### src/rtl/mux_ab_bus_sequencer.sv
// Round-robin arbiter/sequencer for the registered A/B source mux feeding the register-file write path.
// Grants one of four requesters, waits SETTLE cycles for the mux output, then strobes WriteEn/Ack.
module mux_ab_bus_sequencer #(
  parameter int unsigned SETTLE = 1
) (
  input  logic       clock,
  input  logic       reset_n,
  input  logic [3:0] Req,
  output logic [1:0] MuxSel,
  output logic       WriteEn,
  output logic [3:0] Ack,
  output logic       Busy
);

  localparam int unsigned NREQ  = 4;
  localparam int unsigned IDX_W = 2;
  localparam int unsigned CNT_W = 4;

  typedef enum logic [1:0] {
    IDLE   = 2'd0,
    SELECT = 2'd1,
    WRITE  = 2'd2
  } state_e;

  state_e             state_q, state_d;
  logic [IDX_W-1:0]   g_q, g_d;
  logic [IDX_W-1:0]   p_q, p_d;
  logic [CNT_W-1:0]   cnt_q, cnt_d;
  logic [IDX_W-1:0]   mux_sel_q, mux_sel_d;
  logic               write_en_q, write_en_d;
  logic [NREQ-1:0]    ack_q, ack_d;
  logic               busy_q, busy_d;

  logic [NREQ-1:0]    grant_oh_c;
  logic [NREQ-1:0]    cand_c;
  logic               pick_found_c;
  logic [IDX_W-1:0]   pick_idx_c;

  // First set bit of cand scanning upward from ptr with wrap; result is {found, index}.
  function automatic logic [IDX_W:0] rr_pick(input logic [NREQ-1:0] cand,
                                             input logic [IDX_W-1:0] ptr);
    logic [IDX_W:0]   res;
    logic [IDX_W-1:0] idx;
    res = '0;
    for (int k = NREQ - 1; k >= 0; k--) begin
      idx = ptr + IDX_W'(k);
      if (cand[idx]) res = {1'b1, idx};
    end
    return res;
  endfunction

  // The requester being acknowledged is masked out of the WRITE-cycle arbitration.
  always_comb begin
    grant_oh_c = NREQ'(1) << g_q;
    cand_c     = (state_q == WRITE) ? (Req & ~grant_oh_c) : Req;
    {pick_found_c, pick_idx_c} = rr_pick(cand_c, p_q);
  end

  // State register and registered datapath/outputs.
  always_ff @(posedge clock) begin
    if (!reset_n) begin
      state_q    <= IDLE;
      g_q        <= '0;
      p_q        <= '0;
      cnt_q      <= '0;
      mux_sel_q  <= '0;
      write_en_q <= 1'b0;
      ack_q      <= '0;
      busy_q     <= 1'b0;
    end else begin
      state_q    <= state_d;
      g_q        <= g_d;
      p_q        <= p_d;
      cnt_q      <= cnt_d;
      mux_sel_q  <= mux_sel_d;
      write_en_q <= write_en_d;
      ack_q      <= ack_d;
      busy_q     <= busy_d;
    end
  end

  // Next-state logic.
  always_comb begin
    state_d = state_q;
    unique case (state_q)
      IDLE:    if (pick_found_c) state_d = SELECT;
      SELECT:  if (cnt_q == '0) state_d = WRITE;
      WRITE:   state_d = pick_found_c ? SELECT : IDLE;
      default: state_d = IDLE;
    endcase
  end

  // Next values of the grant, pointer, settle counter and registered outputs.
  always_comb begin
    g_d        = g_q;
    p_d        = p_q;
    cnt_d      = cnt_q;
    mux_sel_d  = mux_sel_q;
    write_en_d = 1'b0;
    ack_d      = '0;
    busy_d     = busy_q;
    unique case (state_q)
      IDLE, WRITE: begin
        if (pick_found_c) begin
          g_d       = pick_idx_c;
          mux_sel_d = pick_idx_c;
          p_d       = pick_idx_c + IDX_W'(1);
          cnt_d     = CNT_W'(SETTLE - 1);
          busy_d    = 1'b1;
        end else begin
          busy_d    = 1'b0;
        end
      end
      SELECT: begin
        if (cnt_q == '0) begin
          write_en_d = 1'b1;
          ack_d      = grant_oh_c;
        end else begin
          cnt_d      = cnt_q - CNT_W'(1);
        end
      end
      default: begin
        busy_d = 1'b0;
      end
    endcase
  end

  assign MuxSel  = mux_sel_q;
  assign WriteEn = write_en_q;
  assign Ack     = ack_q;
  assign Busy    = busy_q;

endmodule

### config.mk
export PLATFORM = ihp-sg13g2
export DESIGN_NAME = mux_ab_bus_sequencer
export DESIGN_NICKNAME = d
export VERILOG_FILES = /design/src/rtl/mux_ab_bus_sequencer.sv
export SDC_FILE = /design/constraint.sdc
export NUM_CORES = 1
export LEC_CHECK = 0
export BUFFER_PORTS_ARGS = -buffer_cell sg13g2_buf_2
export CORE_MARGIN = 18
export CORE_UTILIZATION = 32
export CTS_CLUSTER_DIAMETER = 80
export DETAILED_ROUTE_END_ITERATION = 12
export PLACE_DENSITY = 0.6
export SLEW_MARGIN = 40
export SYNTH_ARGS = -nofsm -noshare
export SYNTH_HDL_FRONTEND = slang
export SYNTH_SLANG_ARGS = --single-unit
### constraint.sdc
create_clock -name clock -period 1.45 [get_ports clock]
set_input_delay 0.145 -clock clock [delete_from_list [all_inputs] [get_ports clock]]
set_output_delay 0.145 -clock clock [all_outputs]
set_load 0.05 [all_outputs]
; ---- Word level (Yosys, flattened, before mapping)
; Index checks and enable logic that the tools add are counted.
; Widths: inputs -> output; s select.
[op_classes]
n_addsub = 5
n_lt_le_gt_ge = 4
n_eq_ne = 6
n_shift = 1
n_mux = 23
n_bitwise = 2
n_reduce_logical = 9
[op_table]
columns = op, count
row1 = $lt 2x3->1 const B, 4
row2 = $mux 3, 4
row3 = $mux 4, 3
row4 = $bmux 1 s2, 4
row5 = $ne 2x2->1 const B, 4
row6 = $pmux 4 s2, 1
row7 = $mux 1, 7
row8 = $pmux 2 s3, 1
row9 = $reduce_and 2->1, 3
row10 = $reduce_and 3->1, 2
row11 = $add 2x1->2 const B, 2
row12 = $add 2x2->2 const B, 2
row13 = $and 4x4->4, 1
row14 = $logic_not 4->1, 1
row15 = $mux 2, 2
row16 = $not 4->4, 1
row17 = $shl 1x2->4 const A, 1
row18 = $sub 4x1->4 const B, 1
row19 = $eq 2x1->1 const B, 1
row20 = $eq 2x2->1 const B, 1
row21 = $logic_not 2->1, 1
row22 = $pmux 1 s2, 1
row23 = $reduce_bool 2->1, 1
row24 = $reduce_or 2->1, 1
[totals]
regBits = 16
in_bits = 6
output_inout_bits = 8
elab_cells = 57

; ---- Longest topological paths before layout
; Gate-level depths: netlist of run 1.
[depth]
word_depth = 12
depth_mapped = 6
depth_no_buf = 6

; ---- Least setup slack after synthesis of run 1
; Ideal clock, no wire load.
[synth_path]
path_type = register to register
startpoint = register, netlist name MuxSel[0]
endpoint = register p_q[1]
arrival_ns = 1.145
setup_slack_ns = 0.179
stages_incl_launch_ff = 7
n_path_buf = 0
synth_period_minus_slack_ns = 1.271
cell_sequence = dfrbpq_1 -> nand2b_1 -> o21ai_1 -> o21ai_1 -> a221oi_1 -> xor2_1 -> a21oi_1
[synth_rtl]
columns = element, line
row1 = to (signal assigned), 73  ; p_q <= p_d;
row2 = to (decl), 27  ; logic [IDX_W-1:0] p_q, p_d;

==> metrics, run 1 <==
first drt pass iteration count=4; vias in the first global route=770; sequential share of power=65.2%; # diodes=0; IR drop worst, VDD=3420 uV; antenna-violating nets left=0; worst-path fanout max=8; fin crit period=1280 ps; Hold Path Class=input port to flop; Ports=14; Sw Pwr=0.000229 W; Post-CTS Hold Fix Bufs=0; Critical Path RT=1520 ps; max-fanout violation count=0; clk slew on worst S/H paths=50 ps; R2R Path Start=MuxSel[0]; largest net degree at the start of global routing=9; DRT iter0 DRCs=55; yosys warns=1; Max Fclk=0.780 GHz; measured slew at the worst slew-check pin=212 ps; Crit path arrival time=1350 ps; dpl hpwl=2190 um; clock root buffer=buf_2; clock skew=6.73 ps; Fin Setup TNS=0 ps; die area=11,100 sq um; Gate Count Post-Synth=99; WL Metal4=68 um; Routed WL per cell=20.1 um; CTS H-tree depth=2; I/O Buffers=13; clock share of power=16.6%; total CTS buffers=5; hold depth=3; core area=4670 sq um; Rel. slew slack=91.5%; # DRC=0; R2R depth=7; GRT Total Usage=3.86%; nets=144; outcome=finished clean; # resized after CTS=0; Post-Syn Area per Cell=15.5 sq um; Post CTS Setup Buffer Count=0; Mapped Area=1540 sq um; CTS Sinks=16; FF+latch count, synth=16; internal power=0.000774 W; fin crit share=88.4%; total gr overflow=0; CTS tree=done; sink of the worst hold path=p_q[1]; Via density=5.57; final hold vios=0; die span in y=105 um; P&R area growth vs syn=19.8%; critical-path cell list=buf_2 > nand2_1 > o21ai_1 > a221oi_1 > o21ai_1 > xor2_1 > a21oi_1; GP Congestion=0.454; RSZ-0062 raised after global routing=no; Metal3 routed WL=1320 um; startpoint types=flop; CP dominant cell by count=o21ai_1; clock tree buffer depth=2; wl on Metal2=1340 um; Crit Path Class=flop to flop; Initial Util=32.9%; final setup vio count=0; reg-to-reg endpoint=p_q[1]; switch share=22.8%; post-synth cell types=25; placed inst area=1790 sq um; Pins Over Slew Limit=0; CP max stage delay=210 ps; Pwr Total=0.00100 W; routed wire length=2740 um; slowest CP cell=dfrbpq_1; Hold WS=160 ps; tap cell count=0; initial antenna violation count=0; post-layout instance area=1840 sq um; min-delay src=reset_n; total number of vias=757; PD cells=544 nW/um^2; Die Wd=105 um; P_leak=180 nW; Gate power share=18.2%; ratio of cells with drive above 1 in the final layout=16.2%; FP Rows=18; Max-Cap Viols=0; Most used DFF post-synth=dfrbpq_1; first-pass GRT wire length=4490 um; Seq/Total Area, Yosys=50.9%; FF-to-FF setup slack=170 ps; CP Capture Type=flop; Skew-Pair Late Insertion Delay=190 ps
-- cell type report --
class	instances	area, sq um
Fill cell	320	2830
Tie cell	16	116
Sequential cell	16	784
Inverter	12	65.3
Timing Repair Buffer	18	158
Multi-Input combinational cell	69	675
Clock buffer	5	45.4
-- cells in the mapped netlist, types with 2 or more instances --
cell,count,share of area [%]
and2_1,5,2.9
o21ai_1,15,8.8
a221oi_1,3,2.8
mux2_1,2,2.4
nor2b_1,3,1.8
or3_1,2,1.7
inv_1,12,4.2
nor2_1,10,4.7
dfrbpq_1,16,51
nand3_1,3,1.8
nand2_1,4,1.9
nand2b_1,4,2.4
a21oi_1,7,4.1
nand3b_1,2,1.7
-- metal layers --
metal	GRT usage (%)	vias to the layer above	part of all wire, %
Metal4	0	0	2.5
Metal5	0	-	0
Metal2	9.55	333	49
Metal1	-	408	-
Metal3	6.29	16	48
-- placed cells by master, fill, tap and decap left out, types with 3 or more instances in the layout --
master    instances
tiehi            16
nor2_1           10
nor2b_1           3
buf_2            20
inv_1            12
a221oi_1          3
a21oi_1           7
buf_1             3
nand2b_1          4
dfrbpq_1         16
nand3_1           3
o21ai_1          15
nand2_1           4
and2_1            5
-- cell families after synthesis --
kind of cell | share of synthesized area, %
flip-flops | 50.9
multiplexers | 2.36
buffers and inverters | 4.72
other | 0.472
AO/OA/AOI/OAI | 17.3
AND/OR/NAND/NOR | 23.2
XOR/XNOR | 0.943
-- worst max-delay path by stage --
stage	cells past startpoint	from	slack [ps]	to
2_1_floorplan	6	MuxSel[0]	180	p_q[1]
3_3_place_gp	7	MuxSel[0]	200	p_q[1]
3_5_place_dp	7	MuxSel[0]	160	p_q[1]
4_1_cts	7	MuxSel[0]	130	p_q[1]
5_1_grt	7	MuxSel[0]	60	p_q[1]
6_report	7	MuxSel[0]	170	p_q[1]
-- power groups by stage --
stage | Combinational (W) | Sequential [W] | Clock, W
after detailed placement | 0.000178 | 0.000663 | 0
after global placement | 0.000174 | 0.000662 | 0
final | 0.000182 | 0.000654 | 0.000167
after global routing | 0.000201 | 0.000655 | 0.000195
after floorplan | 0.0000984 | 0.000690 | 0
after CTS | 0.000179 | 0.000654 | 0.000174
-- flip-flops by register name, indices dropped and copies added, names as in the netlist --
name	cells
Ack	4
Busy	1
MuxSel	2
WriteEn	1
cnt_q	4
p_q	2
state_q	2
-- through the flow --
stage               utilization [%]  cells  setup WS [ps]
floorplan                         -    114            179
global placement               38.3    130            197
detailed placement             38.3    130            159
CTS                            39.3    135            133
global route                   39.5    136           63.9
finish                         39.5    136            168
-- worst max-delay path, delay by kind of cell, from the launching register on --
family / cells / cell delay, ps
buffers and inverters: 1 / 120
AOI/OAI and AO/OA: 4 / 600
DFF: 1 / 210
xor gates and xnor gates: 1 / 150
and+or+nand+nor: 1 / 90
No activity file was read; power rests on OpenSTA's default activity.
==> run 2, diff against run 1 <==
- ABC_AREA: unset -> 1
- PLACE_DENSITY: 0.6 -> 0.5
- RECOVER_POWER: unset -> 25
==> run 2 against run 1 <==
Net effect: design area grew 5.3%; sequential share of layout area fell by 2.0 points; synthesized cell count is 22% higher; die area increased by 4.6%; via count rose by 6.2%; combinational power grew to 3.0 times the previous value; setup slack worse by 8.6 ps; area after synthesis up 7.0%; wire length is 2.7% lower; global-route usage is 0.096 points lower; sequential power grew 17%; critical endpoint unchanged; largest power group unchanged; highest routed layer unchanged.
==> metrics, run 2 <==
Ports=14 (unchanged); Setup crit start=p_q[0]; internal power=0.00102 W (+32%); Die Wd=108 um (+2.2%); final setup vio count=0 (unchanged); post-synth cell types=18 (-28%); clock share of power=14.8% (-1.8 points); Gate Count Post-Synth=121 (+22%); Hold Path Class=input port to flop; clock root buffer=buf_4; Max-Cap Viols=0 (unchanged); initial antenna violation count=0 (unchanged); DRT iter0 DRCs=45 (-18%); clock tree buffer depth=2 (unchanged); Routed WL per cell=17.2 um (-15%); # DRC=0 (unchanged); R2R Path Start=p_q[0]; RSZ-0062 raised after global routing=no; Hold WS=172 ps (+12.6 ps); FP Rows=18 (unchanged); Sw Pwr=0.000504 W (+120%); slowest CP cell=dfrbpq_1; clk slew on worst S/H paths=40 ps (about the same); Post-CTS Hold Fix Bufs=0 (unchanged); Mapped Area=1650 sq um (+7.0%); most common cell in the netlist=nand2_1; top post-synthesis cells by count=nand2_1 (26), dfrbpq_1 (16), nand3_1 (15); I/O Buffers=13 (unchanged); GP Congestion=0.451 (-0.68%); Crit Path Class=flop to flop; Via density=5.19 (-6.8%); Post-Syn Area per Cell=13.6 sq um (-12%); Crit path arrival time=1360 ps (about the same); first drt pass iteration count=4 (unchanged); max-fanout violation count=0 (unchanged); CP Capture Type=flop; Seq/Total Area, Yosys=47.6% (-3.3 points); P_leak=184 nW (+2.2%); die span in y=108 um (+2.2%); dpl cells=149 (+15%); CTS Sinks=16 (unchanged); share of the synthesized area in the top cell type=47.6% (-3.3 points); ratio of cells with drive above 1 in the final layout=19.4% (+3.2 points); clock skew=3.30 ps (-3.43 ps); worst-path fanout max=6 (-2); Skew-Pair Late Insertion Delay=180 ps (about the same); yosys warns=1 (unchanged); largest net degree at the start of global routing=8 (-1); cell taking the most area after synthesis=dfrbpq_1; critical-path cell list=buf_1 > nand3_1 > nand2_2 > nor2_2 > a21oi_2 > inv_2 > nor2_2 > nor2_1 > nand2_1 > nand2_1 > nor2b_1; Filler cells=326 (+1.9%); Initial Util=34.0% (+1.1 points); total gr overflow=0 (unchanged); nets=163 (+13%); min-delay src=reset_n; GRT Total Usage=3.76% (-0.096 points); Critical Path RT=1510 ps (about the same); core area=4830 sq um (+3.5%); outcome=finished clean; most frequent cells in the layout=nand2_1 (25), tiehi (16), nand3_1 (15); antenna-violating nets left=0 (unchanged); Fin Setup TNS=0 ps (unchanged); fin crit share=89.0% (+0.60 points); first-pass GRT wire length=4550 um (+1.4%); top cells by area, synth=dfrbpq_1 (48%), nand2_1 (11%), nand3_1 (8.3%), nor2_1 (5.7%), inv_1 (4.3%); total CTS buffers=5 (unchanged); tap cell count=0 (unchanged); routed wire length=2660 um (-2.7%); Post-Layout Cell Count=155 (+14%); sequential share of power=49.9% (-15 points); CTS H-tree depth=2 (unchanged); total number of vias=804 (+6.2%); CP max stage delay=250 ps (+40 ps); Rel. slew slack=91.2% (-0.38 points); final hold vios=0 (unchanged); P&R area growth vs syn=18.0%; die area=11,600 sq um (+4.6%); PD cells=787 nW/um^2 (+45%); Max Fclk=0.775 GHz (-0.67%); Gate power share=35.3% (+17 points); CTS tree=done; measured slew at the worst slew-check pin=222 ps (+9.47 ps); vias in the first global route=831 (+7.9%); IR drop worst, VDD=5260 uV (+54%); Pins Over Slew Limit=0 (unchanged); dpl hpwl=2190 um (+0.22%); startpoint types=flop; # diodes=0 (unchanged); Most used DFF post-synth=dfrbpq_1; fin crit period=1290 ps (+8.65 ps); FF+latch count, synth=16 (unchanged); switch share=33.0% (+10 points); commonest non-fill, non-tap cell in the layout=nand2_1
## run 2: through the flow
stage | total power, W | util (%) | instance area [sq um] | setup WS (ps)
floorplan | 0.00118 | - | 1750 | 176
global placement | 0.00129 | 38.6 | 1870 | 159
detailed placement | 0.00130 | 38.6 | 1870 | 162
CTS | 0.00153 | 40.1 | 1940 | 149
global route | 0.00164 | 40.2 | 1940 | 15.3
finish | 0.00153 | 40.2 | 1940 | 159
## run 2: final cells by class
type / count / area (sq um) / area share [%]
Clock buffer: 5 / 72.6 / 3.74
Inverter: 18 / 107 / 5.51
Timing Repair Buffer: 15 / 122 / 6.26
Tie cell: 16 / 116 / 5.98
Sequential cell: 16 / 787 / 40.6
Multi-Input combinational cell: 85 / 737 / 37.9
## run 2: cell families (layout without fill, tap and decap cells)
kind of cell,after synthesis,after routing,synth area share (%)
compound gates,13,13,7.50
xor+xnor,1,1,0.882
buf+inv,19,38,7.39
flops,16,16,47.6
other cells,1,16,0.441
simple gates,71,71,36.2
## run 2: path summary, 6_finish.rpt
check | cells past startpoint | end | slack, ps
worst min-delay path | 3 | p_q[1] | 170
worst max register to register | 11 | p_q[1] | 160
worst max-delay path | 11 | p_q[1] | 160
worst min register to register | 1 | cnt_q[3] | 280
## run 2: per-layer routing
metal / track usage (%) / routed length [um] / up-vias
Metal1: - / - / 449
Metal3: 5.95 / 1220 / 17
Metal2: 9.53 / 1390 / 338
Metal5: 0 / 0 / -
Metal4: 0 / 50 / 0
## run 2: power by group through the flow
stage / Combinational, W / Clock, W / Sequential, W
after CTS: 0.000534 / 0.000236 / 0.000757
final: 0.000540 / 0.000226 / 0.000762
after global placement: 0.000526 / 0 / 0.000764
after floorplan: 0.000356 / 0 / 0.000822
after detailed placement: 0.000532 / 0 / 0.000763
after global routing: 0.000611 / 0.000262 / 0.000770
## run 2: what timing repair did
action | 4_1_cts | 5_1_grt
setup buffers | 0 | 1
gates resized for setup | 0 | 3
setup endpoints to repair | 0 | 1
## run 2: worst max-delay path: cells and delay by family (launching register included)
| kind | cells | cell delay, ps |
|---|---|---|
| buffers and inverters | 2 | 230 |
| AND/OR/NAND/NOR | 8 | 540 |
| flip-flops | 1 | 250 |
| AO/OA/AOI/OAI | 1 | 160 |
